--- config.mk ---
export PLATFORM = asap7
export DESIGN_NAME = shift_unit
export DESIGN_NICKNAME = d
export VERILOG_FILES = /design/src/rtl/shift_unit_pkg.sv /design/src/rtl/shift_step.sv /design/src/rtl/shift_unit.sv
export SDC_FILE = /design/constraint.sdc
export NUM_CORES = 1
export LEC_CHECK = 0
export BUFFER_PORTS_ARGS = -buffer_cell BUFx2_ASAP7_75t_R
export CAP_MARGIN = 30
export CORE_ASPECT_RATIO = 1.5
export CORE_MARGIN = 1.5
export CORE_UTILIZATION = 35
export CORNER = TC
export CTS_CLUSTER_SIZE = 8
export DETAILED_ROUTE_END_ITERATION = 16
export PLACE_DENSITY = 0.52
export SYNTH_ARGS = -nofsm -noshare
export SYNTH_HDL_FRONTEND = slang
export SYNTH_HIERARCHICAL = 1
export SYNTH_MINIMUM_KEEP_SIZE = 0
export SYNTH_SLANG_ARGS = --single-unit
--- constraint.sdc ---
# times in ps, capacitances in fF
create_clock -name clk -period 760 [get_ports clk]
set_input_delay 114 -clock clk [delete_from_list [all_inputs] [get_ports clk]]
set_output_delay 114 -clock clk [all_outputs]
set_load 0.5 [all_outputs]
--- src/rtl/shift_unit_pkg.sv ---
// Shared widths, operation codes and FSM state encoding for the multicycle shift unit.
package shift_unit_pkg;

    localparam int DATA_W  = 32;
    localparam int SHAMT_W = 5;

    localparam logic [2:0] OP_NOP = 3'b000;
    localparam logic [2:0] OP_SLL = 3'b001;
    localparam logic [2:0] OP_SRL = 3'b010;
    localparam logic [2:0] OP_SRA = 3'b011;
    localparam logic [2:0] OP_ROL = 3'b100;
    localparam logic [2:0] OP_ROR = 3'b101;

    typedef enum logic [1:0] {
        ST_IDLE  = 2'd0,
        ST_SHIFT = 2'd1,
        ST_DONE  = 2'd2
    } state_e;

    // NOP and the reserved codes complete without shifting.
    function automatic logic is_shift_op(input logic [2:0] op);
        return (op == OP_SLL) || (op == OP_SRL) || (op == OP_SRA) ||
               (op == OP_ROL) || (op == OP_ROR);
    endfunction

endpackage

--- src/rtl/shift_step.sv ---
// One-bit shift/rotate of a data word; purely combinational.
module shift_step
    import shift_unit_pkg::*;
(
    input  logic [2:0]        op_i,
    input  logic [DATA_W-1:0] d_i,
    output logic [DATA_W-1:0] q_o
);

    always_comb begin
        q_o = d_i;
        case (op_i)
            OP_SLL:  q_o = {d_i[DATA_W-2:0], 1'b0};
            OP_SRL:  q_o = {1'b0, d_i[DATA_W-1:1]};
            OP_SRA:  q_o = {d_i[DATA_W-1], d_i[DATA_W-1:1]};
            OP_ROL:  q_o = {d_i[DATA_W-2:0], d_i[DATA_W-1]};
            OP_ROR:  q_o = {d_i[0], d_i[DATA_W-1:1]};
            default: q_o = d_i;
        endcase
    end

endmodule

--- src/rtl/shift_unit.sv ---
// Multicycle shifter: one bit position per clock, done pulses for one cycle at the end.
// Handshake: start is accepted at a rising edge only in IDLE or DONE; done is a one-cycle pulse.
module shift_unit
    import shift_unit_pkg::*;
(
    input  logic               clk,
    input  logic               reset,
    input  logic               start,
    input  logic [2:0]         op,
    input  logic [SHAMT_W-1:0] shamt,
    input  logic [DATA_W-1:0]  data_in,
    output logic [DATA_W-1:0]  data_out,
    output logic               busy,
    output logic               done
);

    state_e              state_q, state_d;
    logic [DATA_W-1:0]   data_q,  data_d;
    logic [SHAMT_W-1:0]  count_q, count_d;
    logic [2:0]          op_q,    op_d;
    logic [DATA_W-1:0]   step_out;

    shift_step u_step (
        .op_i (op_q),
        .d_i  (data_q),
        .q_o  (step_out)
    );

    always_ff @(posedge clk or posedge reset) begin
        if (reset) begin
            state_q <= ST_IDLE;
            data_q  <= '0;
            count_q <= '0;
            op_q    <= OP_NOP;
        end else begin
            state_q <= state_d;
            data_q  <= data_d;
            count_q <= count_d;
            op_q    <= op_d;
        end
    end

    always_comb begin
        state_d = state_q;
        data_d  = data_q;
        count_d = count_q;
        op_d    = op_q;
        case (state_q)
            ST_IDLE, ST_DONE: begin
                if (start) begin
                    data_d  = data_in;
                    op_d    = op;
                    count_d = shamt;
                    if ((shamt == '0) || !is_shift_op(op))
                        state_d = ST_DONE;
                    else
                        state_d = ST_SHIFT;
                end else if (state_q == ST_DONE) begin
                    state_d = ST_IDLE;
                end
            end
            ST_SHIFT: begin
                data_d  = step_out;
                count_d = count_q - SHAMT_W'(1);
                if (count_q == SHAMT_W'(1))
                    state_d = ST_DONE;
            end
            default: state_d = ST_IDLE;
        endcase
    end

    assign data_out = data_q;
    assign busy     = (state_q == ST_SHIFT);
    assign done     = (state_q == ST_DONE);

endmodule

--- asap7_excerpts/config.mk ---
# From asap7/config.mk (excerpt)
# A value set with ?= is a default, which the design's own settings replace.
export DONT_USE_CELLS          = *x1p*_ASAP7* *xp*_ASAP7*
export DONT_USE_CELLS          += SDF* ICG*
export IO_PLACER_H             ?= M4
export IO_PLACER_V             ?= M5
export MIN_ROUTING_LAYER       ?= M2
export MIN_CLK_ROUTING_LAYER   ?= M4
export MAX_ROUTING_LAYER       ?= M7
--- asap7_excerpts/tech.lef ---
# From asap7/lef/asap7_tech_1x_201209.lef (excerpt)
LAYER M1
  TYPE ROUTING ;
  DIRECTION VERTICAL ;
  PITCH 0.036 ;
  WIDTH 0.018 ;
END M1
LAYER M2
  TYPE ROUTING ;
  DIRECTION HORIZONTAL ;
  WIDTH 0.018 ;
  PITCH 0.045 0.036 ;
END M2
LAYER M3
  TYPE ROUTING ;
  DIRECTION VERTICAL ;
  PITCH 0.036 ;
  WIDTH 0.018 ;
END M3
LAYER M4
  TYPE ROUTING ;
  DIRECTION HORIZONTAL ;
  PITCH 0.048 ;
  WIDTH 0.024 ;
END M4
LAYER M5
  TYPE ROUTING ;
  DIRECTION VERTICAL ;
  PITCH 0.048 ;
  WIDTH 0.024 ;
END M5
LAYER M6
  TYPE ROUTING ;
  DIRECTION HORIZONTAL ;
  PITCH 0.064 ;
  WIDTH 0.032 ;
END M6
LAYER M7
  TYPE ROUTING ;
  DIRECTION VERTICAL ;
  PITCH 0.064 ;
  WIDTH 0.032 ;
  TYPE ROUTING ;
  DIRECTION VERTICAL ;
END M7
# From asap7/lef/asap7sc7p5t_28_R_1x_220121a.lef (excerpt)
SITE asap7sc7p5t
  CLASS CORE ;
  SIZE 0.054 BY 0.270 ;
END asap7sc7p5t
--- asap7_excerpts/setRC.tcl ---
# From asap7/setRC.tcl (excerpt)
# kohm/um and fF/um, for estimates until the routed wires are extracted.
set_layer_rc -layer M2 -resistance 4.62311E-02 -capacitance 1.84542E-01
set_layer_rc -layer M3 -resistance 3.63251E-02 -capacitance 1.53955E-01
set_layer_rc -layer M4 -resistance 2.03083E-02 -capacitance 1.89434E-01
set_layer_rc -layer M5 -resistance 1.93005E-02 -capacitance 1.71593E-01
set_layer_rc -layer M6 -resistance 1.18619E-02 -capacitance 1.76146E-01
set_layer_rc -layer M7 -resistance 1.25311E-02 -capacitance 1.47030E-01
set_wire_rc -signal -resistance 3.23151E-02 -capacitance 1.73323E-01
set_wire_rc -clock -resistance 5.13971E-02 -capacitance 1.44549E-01
--- asap7_excerpts/cells.lib ---
/* Excerpt of the cell library that the flow read, with its values unchanged. It holds, for a
   selection of cell families, the type with the most total area after synthesis (run 1). Some cells
   of the worst setup path after layout (run 1) are included. Some of that path's arcs have their
   delay table, with only the index points near the path's slews and loads. Where several tables fit
   an arc's edges, the slowest sets its delay; tables that set no delay on this path are left out.
   All files have the units and conditions of the first. Other cells, attributes and tables are
   omitted. */
/* asap7/lib/NLDM/asap7sc7p5t_AO_RVT_TT_nldm_211120.lib.gz */
library (asap7sc7p5t_AO_RVT_TT_nldm_211120) {
  delay_model : table_lookup;
  capacitive_load_unit (1,ff);
  leakage_power_unit : "1pW";
  time_unit : "1ps";
  voltage_unit : "1V";
  nom_temperature : 25;
  nom_voltage : 0.7;
  operating_conditions (PVT_0P7V_25C) {
    process : 1;
    temperature : 25;
    voltage : 0.7;
  }
  lu_table_template (delay_template_7x7_x1) {
    variable_1 : input_net_transition;
    variable_2 : total_output_net_capacitance;
  }
  cell (AO221x1_ASAP7_75t_R) {
    area : 0.1458;
    leakage_power () {
      value : 116.07;
    }
    pin (Y) {
      direction : output;
      function : "(A1 * A2) + (B1 * B2) + (C)";
      max_capacitance : 46.08;
      timing () {
        related_pin : "C";
        timing_sense : positive_unate;
        timing_type : combinational;
        when : "(A1 * !A2 * B1 * !B2)";
        cell_fall (delay_template_7x7_x1) {
          index_1 ("5, 10");
          index_2 ("0.72, 1.44, 2.88");
          values ( \
            "29.3357, 32.9187, 38.8571", \
            "30.5744, 34.1732, 40.1273" \
          );
        }
      }
    }
    pin (A1) {
      direction : input;
      capacitance : 0.47191;
    }
    pin (A2) {
      direction : input;
      capacitance : 0.437606;
    }
    pin (B1) {
      direction : input;
      capacitance : 0.517836;
    }
    pin (B2) {
      direction : input;
      capacitance : 0.484954;
    }
    pin (C) {
      direction : input;
      capacitance : 0.481658;
    }
  }
}
/* asap7/lib/NLDM/asap7sc7p5t_INVBUF_RVT_TT_nldm_220122.lib.gz */
library (asap7sc7p5t_INVBUF_RVT_TT_nldm_211120) {
  lu_table_template (delay_template_7x7_x1) {
    variable_1 : input_net_transition;
    variable_2 : total_output_net_capacitance;
  }
  cell (INVx1_ASAP7_75t_R) {
    area : 0.04374;
    pin (Y) {
      direction : output;
      function : "!A";
      max_capacitance : 46.08;
      timing () {
        related_pin : "A";
        timing_sense : negative_unate;
        timing_type : combinational;
        cell_rise (delay_template_7x7_x1) {
          index_1 ("5, 10, 20, 40");
          index_2 ("11.52, 23.04, 46.08");
          values ( \
            "49.6911, 95.0852, 185.841", \
            "51.4415, 96.774, 187.526", \
            "55.0418, 100.506, 191.151", \
            "62.513, 107.798, 198.791" \
          );
        }
      }
    }
    pin (A) {
      direction : input;
      capacitance : 0.619928;
    }
  }
}
/* asap7/lib/NLDM/asap7sc7p5t_OA_RVT_TT_nldm_211120.lib.gz */
library (asap7sc7p5t_OA_RVT_TT_nldm_211120) {
  lu_table_template (delay_template_7x7_x1) {
    variable_1 : input_net_transition;
    variable_2 : total_output_net_capacitance;
  }
  cell (OA21x2_ASAP7_75t_R) {
    area : 0.10206;
    leakage_power () {
      value : 177.822;
    }
    pin (Y) {
      direction : output;
      function : "(A1 * B) + (A2 * B)";
      max_capacitance : 92.16;
      timing () {
        related_pin : "B";
        timing_sense : positive_unate;
        timing_type : combinational;
        when : "(A1 * A2)";
        cell_fall (delay_template_7x7_x1) {
          index_1 ("10, 20, 40, 80, 160, 320");
          index_2 ("1.44, 2.88");
          values ( \
            "18.4679, 21.3557", \
            "22.1536, 25.0208", \
            "28.2776, 31.2423", \
            "36.6677, 39.8438", \
            "48.1015, 51.6197", \
            "63.629, 67.6727" \
          );
        }
      }
      timing () {
        related_pin : "B";
        timing_sense : positive_unate;
        timing_type : combinational;
        when : "(A1 * !A2)";
        cell_fall (delay_template_7x7_x1) {
          index_1 ("10, 20, 40, 80, 160, 320");
          index_2 ("1.44, 2.88");
          values ( \
            "18.7101, 21.695", \
            "22.3075, 25.2924", \
            "28.3945, 31.4929", \
            "36.7889, 40.1235", \
            "48.1863, 51.918", \
            "63.6884, 67.9923" \
          );
        }
      }
    }
    pin (A1) {
      direction : input;
      capacitance : 0.554684;
    }
    pin (A2) {
      direction : input;
      capacitance : 0.584891;
    }
    pin (B) {
      direction : input;
      capacitance : 0.572654;
    }
  }
}
/* asap7/lib/NLDM/asap7sc7p5t_SEQ_RVT_TT_nldm_220123.lib */
library (asap7sc7p5t_SEQ_RVT_TT_nldm_220123) {
  lu_table_template (delay_template_7x7) {
    variable_1 : input_net_transition;
    variable_2 : total_output_net_capacitance;
  }
  cell (DFFASRHQNx1_ASAP7_75t_R) {
    area : 0.37908;
    leakage_power () {
      value : 288.555;
    }
    pin (QN) {
      direction : output;
      function : "IQN";
      max_capacitance : 46.08;
      timing () {
        related_pin : "CLK";
        timing_sense : non_unate;
        timing_type : rising_edge;
        cell_fall (delay_template_7x7) {
          index_1 ("20, 40, 80");
          index_2 ("0.72, 1.44");
          values ( \
            "57.3852, 63.2169", \
            "63.0432, 68.8819", \
            "71.2421, 77.1001" \
          );
        }
      }
    }
    pin (CLK) {
      direction : input;
      capacitance : 0.462899;
    }
    pin (D) {
      direction : input;
      capacitance : 0.561679;
    }
    pin (RESETN) {
      direction : input;
      capacitance : 0.73979;
    }
    pin (SETN) {
      direction : input;
      capacitance : 1.07945;
    }
    ff (IQN,IQNN) {
      clear : "!SETN";
      clocked_on : "CLK";
      next_state : "!D";
      preset : "!RESETN";
    }
  }
}
/* asap7/lib/NLDM/asap7sc7p5t_SIMPLE_RVT_TT_nldm_211120.lib.gz */
library (asap7sc7p5t_SIMPLE_RVT_TT_nldm_211120) {
  lu_table_template (delay_template_7x7_x1) {
    variable_1 : input_net_transition;
    variable_2 : total_output_net_capacitance;
  }
  cell (NOR2x1_ASAP7_75t_R) {
    area : 0.08748;
    pin (Y) {
      direction : output;
      function : "(!A * !B)";
      max_capacitance : 46.08;
      timing () {
        related_pin : "B";
        timing_sense : negative_unate;
        timing_type : combinational;
        cell_fall (delay_template_7x7_x1) {
          index_1 ("80, 160, 320");
          index_2 ("11.52, 23.04, 46.08");
          values ( \
            "69.7167, 107.044, 181.205", \
            "94.0984, 135.964, 210.14", \
            "127.108, 184.665, 268.804" \
          );
        }
      }
    }
    pin (A) {
      direction : input;
      capacitance : 1.00136;
    }
    pin (B) {
      direction : input;
      capacitance : 1.01718;
    }
  }
  cell (OR2x2_ASAP7_75t_R) {
    area : 0.08748;
    leakage_power () {
      value : 150.186;
    }
    pin (Y) {
      direction : output;
      function : "(A) + (B)";
      max_capacitance : 92.16;
    }
    pin (A) {
      direction : input;
      capacitance : 0.506717;
    }
    pin (B) {
      direction : input;
      capacitance : 0.520764;
    }
  }
}
* After elaboration in Yosys (flattened, before gate mapping)
Index checks and enable logic that the tools add are counted.
** Storage, ports and cells
- Output and inout bits :: 34
- Input port bits :: 43
- Logic and storage cells :: 50
- Flip-flop bits (word level) :: 42
** Operators by class
- Reductions and logical operators :: 15
- Multiplexer cells :: 10
- Eq/ne operators :: 19
- $add $sub $neg :: 1
** Operator list (number)
- 32-bit one-hot mux with 5 select lines :: 1
- 32-bit one-hot mux with 2 select lines :: 1
- 32-bit two-way mux :: 1
- 3-bit by 2-bit == test with 1-bit output, second input constant :: 4
- 3-bit == test, second input constant :: 4
- 5-bit one-hot mux with 2 select lines :: 1
- 2-bit two-way mux :: 4
- 3-bit by 1-bit == test with 1-bit output, second input constant :: 2
- 6-bit by 1-bit != test with 1-bit output, second input constant :: 1
- 2-bit AND reduction :: 3
- 5-bit by 1-bit == test with 1-bit output, second input constant :: 1
- 5-bit zero test :: 1
- 1-bit logical OR :: 5
- 5-bit two-way mux :: 1
- 5-bit by 1-bit != test with 1-bit output, second input constant :: 1
- 5-bit by 1-bit subtractor with 5-bit output, second input constant :: 1
- 2-bit != test, second input constant :: 2
- 2-bit one-hot mux with 2 select lines :: 1
- 4-bit AND reduction :: 1
- 3-bit != test, second input constant :: 1
- 3-bit AND reduction :: 1
- 2-bit by 1-bit == test with 1-bit output, second input constant :: 1
- 2-bit == test, second input constant :: 1
- 2-bit zero test :: 1
- 4 further kinds :: 4

* Logic depth before layout (Yosys ltp)
Gate-level depths: netlist (run 1).
- Word-level depth :: 10
- Depth in mapped cells :: 8
- Depth with buffers taken out :: 6

* By module
Netlist (run 1), hierarchy kept.
** By module, submodules not included
- shift_unit :: times used 1, cells an instance 242, sequential area each 15.921 sq um, area each 34.773 sq um
- shift_step :: times used 1, cells an instance 162, sequential area each 0.000 sq um, area each 18.269 sq um

* Least setup slack after synthesis (run 1)
No wires, ideal clock.
- Path kind :: flip-flop to flip-flop
- Start :: reg op_q[1]
- End :: reg data_q[11] (netlist: data_out[11])
- Cell stages (with the launch flop) :: 9
- Slack :: 502.7 ps
- Period minus slack after synthesis :: 257.3 ps
- Buffers on the path :: 2
- Arrival :: 248.9 ps
- Setup time :: 8.3 ps
- Required time :: 751.7 ps
- Cell sequence :: DFFASRHQNx1 > INVx1 > INVx4 > AND2x4 > BUFx12f > BUFx12f > OA211x2 > AO221x2 > OA21x2
** Between the ends
- Longest elaborated chain between the ends :: 3
- Elaborated cells between the ends (all ways) :: 9
- Those cells by class :: eq/ne: 6; mux: 2; reduce/logical: 1
** RTL lines
- from (decl) :: RTL line shift_unit.sv:20 : logic [2:0] op_q, op_d;
- from (signal assigned) :: RTL line shift_unit.sv:39 : op_q <= op_d;
- 3-bit == test (tied with other cells) :: RTL line shift_step.sv:12 : case (op_i)
- 32-bit one-hot mux with 5 select lines (*) :: RTL line shift_step.sv:12
- named net step_out[11] :: RTL line shift_unit.sv:21 : logic [DATA_W-1:0] step_out;
- 32-bit one-hot mux with 2 select lines (*) :: RTL line shift_unit.sv:48 : case (state_q)
- to (signal assigned) :: RTL line shift_unit.sv:37 : data_q <= data_d;
- to (decl) :: RTL line shift_unit.sv:18 : logic [DATA_W-1:0] data_q, data_d;
The timed path passes the listed nets; every way through them passes the cells marked *.
A chain may end at the register's enable or synchronous reset.

* Worst setup path after layout (run 1)
- Start :: reg op_q[1]
- End :: reg data_q[1] (netlist: data_out[1])
Same word-level chain as after synthesis.

* Use of the excerpt's cells after synthesis (run 1)
** Cells by type
- DFFASRHQNx1 :: number 42, area 15.921 sq um
- AO221x1 :: number 53, area 7.727 sq um
- OA21x2 :: number 71, area 7.246 sq um
- OR2x2 :: number 36, area 3.149 sq um
- INVx1 :: number 43, area 1.881 sq um
- NOR2x1 :: number 2, area 0.175 sq um
- types not in the excerpt (28) :: number 157, area 16.942 sq um
- total :: number 404, area 53.042 sq um

* Cell delays on the worst setup path of the routed design (run 1)
Extracted parasitics: loads include the wires, and delays are computed at the effective capacitance, not at the whole load.
** Launch
- Path kind :: flip-flop to flip-flop
- Launch clock arrival :: 56.7 ps
** Arcs
- DFFASRHQNx1 :: arc CLK -> QN, edge in and out rise -> fall, wire delay to the input 0.0 ps, input transition 25.4 ps, load capacitance 0.64 fF, arc delay 58.2 ps
- INVx1 :: arc A -> Y, edge in and out fall -> rise, wire delay to the input 0.0 ps, input transition 20.0 ps, load capacitance 24.97 fF, arc delay 106.1 ps
- NOR2x1 :: arc B -> Y, edge in and out rise -> fall, wire delay to the input 1.8 ps, input transition 233.6 ps, load capacitance 18.52 fF, arc delay 136.5 ps
- OA21x2 :: arc B -> Y, edge in and out fall -> fall, wire delay to the input 5.2 ps, input transition 184.1 ps, load capacitance 0.81 fF, arc delay 48.9 ps
- OA21x2 :: arc B -> Y, edge in and out fall -> fall, wire delay to the input 0.1 ps, input transition 13.3 ps, load capacitance 0.53 fF, arc delay 18.0 ps
- AO221x1 :: arc C -> Y, edge in and out fall -> fall, wire delay to the input 0.0 ps, input transition 9.6 ps, load capacitance 0.57 fF, arc delay 29.7 ps
- OA21x2 :: arc A1 -> Y, edge in and out fall -> fall, wire delay to the input 0.0 ps, input transition 13.9 ps, load capacitance 0.61 fF, arc delay 24.1 ps
** At the end point
- Arrival :: 485.4 ps
- Required time :: 811.7 ps
- Slack :: 326.3 ps

==> results.toml, run 1 <==
[grt]
overflow = 0
grt_pass1_vias = 4046
grt_usage = 0.0668
grt_max_degree = 66
grt_pass1_wl_um = 2040

[timing]
period_minus_slack_ps = 434
setup-violations-final = 0
fin_ws_ps = 326
fmax_mhz = 2310
finalCritPeriodShare = 0.571
hold_viol = 0
holdWs_ps = 60.7
grt_setup_unrepaired = "no"
finalClockSkew_ps = 3.34
tns_ps = 0
worstMarginPinSlew_ps = 234
max_slew_margin = 0.269
drv_slew = 0

[final_layout]
multi_input_area_um2 = 30.4
layout_commonest_cell = "BUFx2"
area_growth_pct = 13.8
nNetsFinal = 531
fin_util = 0.407
drive_above_1_share = 0.515
fill_cells = 808
register_area_um2 = 15.9
layout_common_cells = "BUFx2, OA21x2, AO221x1"
insertedDiodeCount = 0
finalNonFillerCells = 599
stdcell_area_um2 = 60.3

[flow_run]
max_cap_viol_count = 0

[power]
power.leakage_nw = 40.8
vdd_drop_max_v = 0.00254
power_density_nw_per_um2 = 10700
finalPower_uw = 645

[synthesis]
yosys_warnings = 33
synth_comb_area_leader = "compound AO/OA/AOI/OAI gates"
synth_compound_area_frac = 0.410
synth_cell_types = 34
yosysSeqAreaShare = 0.300
syn_avg_cell_area_um2 = 0.131
netlist_area_um2 = 53.0
synthAdderAreaFrac = 0.00275
ys_ff_latch = 42
netlist_instances = 404
yosys.area_share.simple = 0.161
synth_xor_area_frac = 0

[placed_design]
port_buffers = 76
place_ws_ps = 332
placedInstanceArea_um2 = 59.4
place.gp.congestion = 0.516
place_hpwl_um = 893
dpl.cell_count = 591

[outcome]
status = "complete, no violations"

[hold_path]
min_path_type = "reg -> reg"

[cts]
cts_hold_buf = 0
clockBufferDepth = 2
ctsResizeCount = 0
postCtsSetupBuffers = 0
cts_root_buf = "BUFx4"
clk_latency_ps = 57
path_clk_slew_ps = 25
cts_tree = "built"
htreeDepth = 2
numCtsBuffers = 5
clock_sinks = 42

[detailed_routing]
m2Wirelength_um = 488
antenna_left = 0
drt_pass1_iterations = 4
first_iter_violations = 188
drc = 0
dr_wl_m4_um = 121
wl_per_cell_um = 2.24
wl_m3_um = 687
vias = 4453
via_per_inst = 7.43
wirelength_um = 1340

[floorplan]
die_y_um = 18.1
start_util = 0.358
design.core.area_um2 = 148
die_x_um = 13.1
dieArea_um2 = 236
io-pin-count = 77
num_rows = 55

[worst_setup_path]
crit_required_ps = 812
worstReg2RegEnd = "data_out[1]"
path_max_fanout = 35
arrival_ps = 485
worst_setup_path_end_kind = "flop"
cp-endpoint = "data_out[1]"
cp-startpoint = "op_q[1]"
crit_path_start_kind = "flop"
reg2reg_depth = 6
criticalPathCategory = "reg -> reg"
ff2ff_setup_slack_ps = 326
r2r-start = "op_q[1]"
cell type report:
type	count	share of cell area
Sequential cell	42	0.264
Timing Repair Buffer	78	0.0947
Clock buffer	8	0.0159
Tap cell	110	0.0532
Tie cell	42	0.0304
Multi-Input combinational cell	272	0.504
Inverter	47	0.0379
how the worst min path moves through the flow:
| stage | startpoint | end | slack [ps] | depth (start not counted) |
|---|---|---|---|---|
| floorplan | count_q[3] | count_q[3] | 59 | 1 |
| global placement | count_q[3] | count_q[3] | 61 | 1 |
| detailed placement | count_q[3] | count_q[3] | 61 | 1 |
| CTS | count_q[3] | count_q[3] | 60 | 1 |
| global route | count_q[3] | count_q[3] | 62 | 1 |
| finish | count_q[3] | count_q[3] | 61 | 1 |
logic make-up (layout without fill, tap and decap cells):
kind of cell / after synthesis / in the layout
compound gates: 178 / 178
flops: 42 / 42
other cells: 1 / 42
fa+ha+maj: 1 / 1
buf+inv: 89 / 133
simple gates: 93 / 93
registers in the layout (all words and copies together) (netlist names):
name,flops
count_q,5
data_out,32
op_q,3
state_q,2
per-layer routing:
layer,GRT usage,vias to the layer above,share of wire
M1,-,1639,-
M2,0.148,2466,0.36
M3,0.142,304,0.51
M4,0.0166,44,0.090
M5,0.0173,0,0.032
M6,0,0,0
M7,0,-,0
critical path, stage by stage, from the launching register on:
cell         delay, ps
DFFASRHQNx1         58
INVx1              106
NOR2x1             137
OA21x2              49
OA21x2              18
AO221x1             30
OA21x2              24
synthesized netlist by cell type (all sizes together):
library cell,n,share of area
AND2,8,0.015
AND3,36,0.062
AND4,1,0.0019
AO21,5,0.0082
AO221,64,0.18
AO32,2,0.0044
AOI21,3,0.0066
BUF,42,0.083
DFFASRHQN,42,0.30
INV,47,0.043
MAJ,1,0.0027
NAND2,4,0.0088
NOR2,2,0.0033
OA21,71,0.14
OA211,29,0.064
OA222,1,0.0033
OAI21,1,0.0022
OAI22,2,0.0055
OR2,36,0.059
OR3,4,0.0066
OR4,1,0.0019
OR5,1,0.0022
TIEHI,1,0.00082
report_power, final:
group / leakage, nW / total, mW / switching, mW / internal [mW]
sequential: 7.73 / 0.134 / 0.0138 / 0.121
combinational: 31.8 / 0.465 / 0.216 / 0.249
clock: 1.21 / 0.0452 / 0.0221 / 0.0231
total: 40.8 / 0.645 / 0.252 / 0.393
(Power assumes the default switching activity.)
==> run 2, diff against run 1 <==
clock period = 430 ps   (was 760 ps; I/O delays follow)
==> run 2 against run 1 <==
Setup slack worse by 290 ps; final area up 0.17%; sequential share of layout area about the same; clock skew is 0.079 ps lower; die area unchanged; clock-buffer cell count down 1; sequential cell count unchanged; sequential power up 84%; largest cell class unchanged.
==> results.toml, run 2 (synthesis gave the netlist of run 1 again) <==
[floorplan]
dieArea_um2 = 236
die_y_um = 18.1
die_x_um = 13.1
num_rows = 55
start_util = 0.358
design.core.area_um2 = 148
io-pin-count = 77

[power]
vdd_drop_max_v = 0.00405
power_density_nw_per_um2 = 18700
power.leakage_nw = 40.9

[hold_path]
min-delay-start = "shamt[0]"
min_path_type = "in -> reg"

[final_layout]
largest_register_ffs = 32
finalNonFillerCells = 602
fill_cells = 818
layout_commonest_cell = "BUFx2"
nNetsFinal = 535
layout_common_cells = "BUFx2, OA21x2, AO221x1"
stdcell_area_um2 = 60.4
drive_above_1_share = 0.518
area_growth_pct = 14.0
insertedDiodeCount = 0

[detailed_routing]
wl_per_cell_um = 2.22
m2Wirelength_um = 501
drc = 0
wirelength_um = 1340
dr_wl_m4_um = 106
first_iter_violations = 255
wl_m3_um = 682
antenna_left = 0
via_per_inst = 7.40
highest_layer = "M5"
drt_pass1_iterations = 4
vias = 4452

[worst_setup_path]
r2r-start = "state_q[0]"
worst_setup_path_end_kind = "primary output"
cp-startpoint = "state_q[0]"
crit_required_ps = 366
path_max_fanout = 36
arrival_ps = 332
crit_path_start_kind = "flop"
criticalPathCategory = "reg -> out"

[grt]
overflow = 0
grt_pass1_wl_um = 2030
grt_pass1_vias = 4071
grt_max_degree = 43
grt_usage = 0.0666

[placed_design]
dpl.cell_count = 595
placedInstanceArea_um2 = 59.8
port_buffers = 76
place.gp.congestion = 0.520
place_hpwl_um = 936

[cts]
clock_sinks = 42
clockBufferDepth = 2
htreeDepth = 2
cts_tree = "built"
numCtsBuffers = 5
postCtsSetupBuffers = 0
clk_latency_ps = 57
cts_hold_buf = 0
path_clk_slew_ps = 24
ctsResizeCount = 0
cts_root_buf = "BUFx4"

[timing]
grt_setup_unrepaired = "no"
worstMarginPinSlew_ps = 188
max_slew_margin = 0.414
finalCritPeriodShare = 0.922
setup-violations-final = 0
hold_viol = 0
fmax_mhz = 2520
period_minus_slack_ps = 396
drv_slew = 0
finalClockSkew_ps = 3.26
tns_ps = 0
holdWs_ps = 29.4

[flow_run]
max_cap_viol_count = 0

[outcome]
status = "complete, no violations"
run 2: layer usage:
layer	up-vias	track usage
M6	0	0
M7	-	0
M4	53	0.0178
M2	2461	0.146
M3	292	0.141
M1	1646	-
M5	0	0.0178
run 2: critical path, stage by stage (launching register included):
cell and delay [ps]:
DFFASRHQNx1 122, INVx4 60, NAND2x2 48, INVx2 16
BUFx2 22
run 2: worst paths after layout:
kind	to	slack [ps]	depth (start not counted)
setup / recovery	busy	34	4
hold / removal	count_q[0]	29	3
setup reg to reg	data_out[8]	69	4
hold reg to reg	count_q[3]	63	1
max in group asynchronous	data_out[3]	345	2
min in group asynchronous	data_out[17]	50	2
run 2: layout make-up:
type	count	area [um^2]	share of cell area
inverter	47	2.29	0.0379
sequential	42	15.9	0.263
tap	110	3.21	0.0531
multi-input combinational	272	30.4	0.503
clock buffer	7	0.656	0.0109
tie	42	1.84	0.0304
timing repair buffer	82	6.12	0.101
run 2: where the power goes:
part | internal (mW) | switching (mW)
clock network | 0.0257 | 0.0369
logic | 0.444 | 0.376
registers | 0.213 | 0.0331
total | 0.683 | 0.446
run 2: through the flow:
step / worst slack (ps) / total power, mW / util
after CTS: 35.7 / 1.13 / 0.407
after global placement: 85.6 / 1.06 / 0.403
final: 33.7 / 1.13 / 0.407
after floorplan: 173 / 1.00 / -
after global routing: 20.5 / 1.18 / 0.407
after detailed placement: 79.1 / 1.07 / 0.403
==> run 3, diff against run 2 <==
--- a/config.mk
+++ b/config.mk
@@ -8,4 +8,6 @@
 export BUFFER_PORTS_ARGS = -buffer_cell BUFx2_ASAP7_75t_R
 export CAP_MARGIN = 30
+export CELL_PAD_IN_SITES_DETAIL_PLACEMENT = 0
+export CELL_PAD_IN_SITES_GLOBAL_PLACEMENT = 1
 export CORE_ASPECT_RATIO = 1.5
 export CORE_MARGIN = 1.5
@@ -14,5 +16,5 @@
 export CTS_CLUSTER_SIZE = 8
 export DETAILED_ROUTE_END_ITERATION = 16
-export PLACE_DENSITY = 0.52
+export PLACE_DENSITY = 0.64
 export SYNTH_ARGS = -nofsm -noshare
 export SYNTH_HDL_FRONTEND = slang
==> constraint.sdc (replaced) <==
# times in ps, capacitances in fF
create_clock -name clk -period 479 [get_ports clk]
set_input_delay 71.85 -clock clk [delete_from_list [all_inputs] [get_ports clk]]
set_output_delay 71.85 -clock clk [all_outputs]
set_load 2 [all_outputs]
==> run 3 against run 2 <==
First-iteration DRC count decreased by 25%; critical endpoint unchanged; critical path type unchanged; global-route usage is 0.15 points higher; non-clock buffer count down 2; clock power is 16% higher.
==> results.toml, run 3 (synthesis gave the netlist of run 1 again) <==
[worst_setup_path]
critPathBufInv = 3
critPathSlowestCell = "NAND2x2"
cp-startpoint = "state_q[0]"
cp_cell_sequence = "INVx4 > NAND2x2 > INVx2 > BUFx2"
cp_slowest_stage_delay_ps = 93
path_delay_family = "simple AND/OR/NAND/NOR gates"
path_max_fanout = 41
criticalPathCategory = "reg -> out"
crit_path_start_kind = "flop"
r2r-start = "op_q[2]"
arrival_ps = 318
crit_required_ps = 407
worst_setup_path_end_kind = "primary output"

[final_layout]
finalNonFillerCells = 600
largest_register_ffs = 32
nNetsFinal = 533
fin_util = 0.408
area_growth_pct = 14.0
drive_above_1_share = 0.516
layout_common_cells = "BUFx2, OA21x2, AO221x1"
layout_commonest_cell = "BUFx2"
insertedDiodeCount = 0
stdcell_area_um2 = 60.5

[detailed_routing]
via_per_inst = 7.35
m2Wirelength_um = 479
wl_per_cell_um = 2.23
antenna_left = 0
vias = 4408
dr_wl_m4_um = 112
drc = 0
drt_pass1_iterations = 4
wl_m3_um = 703
first_iter_violations = 192
wirelength_um = 1340

[placed_design]
place_hpwl_um = 900
dpl.cell_count = 593
place.gp.congestion = 0.519
placedInstanceArea_um2 = 59.6
port_buffers = 76

[timing]
fmax_mhz = 2560
drv_slew = 0
finalCritPeriodShare = 0.814
tns_ps = 0
holdWs_ps = 34.9
finalClockSkew_ps = 4.22
grt_setup_unrepaired = "no"
hold_viol = 0
setup-violations-final = 0
worstMarginPinSlew_ps = 192
max_slew_margin = 0.400
period_minus_slack_ps = 390

[floorplan]
die_y_um = 18.1
start_util = 0.358
num_rows = 55
design.core.area_um2 = 148
dieArea_um2 = 236
die_x_um = 13.1
io-pin-count = 77

[cts]
clockBufferDepth = 2
cts_root_buf = "BUFx4"
htreeDepth = 2
path_clk_slew_ps = 27
clk_latency_ps = 58
postCtsSetupBuffers = 0
cts_hold_buf = 0
cts_tree = "built"
numCtsBuffers = 5
clock_sinks = 42
ctsResizeCount = 0

[hold_path]
min-delay-start = "shamt[0]"
min_path_type = "in -> reg"

[grt]
overflow = 0
grt_usage = 0.0681
grt_pass1_vias = 4092
grt_pass1_wl_um = 2080
grt_max_degree = 46

[power]
power.leakage_nw = 41.0
power_density_nw_per_um2 = 17400
vdd_drop_max_v = 0.00390

[outcome]
status = "complete, no violations"

[flow_run]
max_cap_viol_count = 0
## run 3: changes by cell type in the layout (fill, tap and decap cells not counted), sizes merged
cell,delta
BUF,-2
## run 3: final timing paths
kind / endpoint / slack, ps / cells past startpoint
max in group asynchronous: data_out[25] / 384 / 2
hold / removal: count_q[0] / 35 / 3
setup / recovery: busy / 89 / 4
min in group asynchronous: data_out[17] / 53 / 2
hold reg to reg: count_q[3] / 61 / 1
setup reg to reg: data_out[5] / 146 / 6
## run 3: cell type report
class	instances	area [um^2]
fill	790	87.9
multi-input combinational	272	30.4
clock buffer	7	0.919
sequential	42	15.9
tap	110	3.21
inverter	47	2.29
tie	42	1.84
timing repair buffer	80	5.89
## run 3: through the flow
step	worst slack, ps	total power, mW
after floorplan	222	0.925
after global placement	148	0.980
after detailed placement	144	0.983
after CTS	87.8	1.06
after global routing	73.5	1.10
final	89.1	1.05
## run 3: layer usage
layer  vias to the layer above  share of wire  GRT usage
M1                        1642              -          -
M2                        2444           0.36      0.141
M3                         276           0.53      0.151
M4                          46          0.084     0.0192
M5                           0          0.032     0.0169
M6                           0              0          0
M7                           -              0          0
## run 3: worst register-to-register path: stages (launching register included)
cell and delay (ps):
DFFASRHQNx1 63, INVx2 68, INVx8 57, OR2x2 45
OA211x2 37, AO221x1 32, OA21x2 25
## run 3: power by group
group	switching (mW)	internal [mW]	total [mW]
clock	0.0361	0.0365	0.0726
combinational	0.368	0.397	0.764
sequential	0.0219	0.191	0.213
total	0.426	0.624	1.05
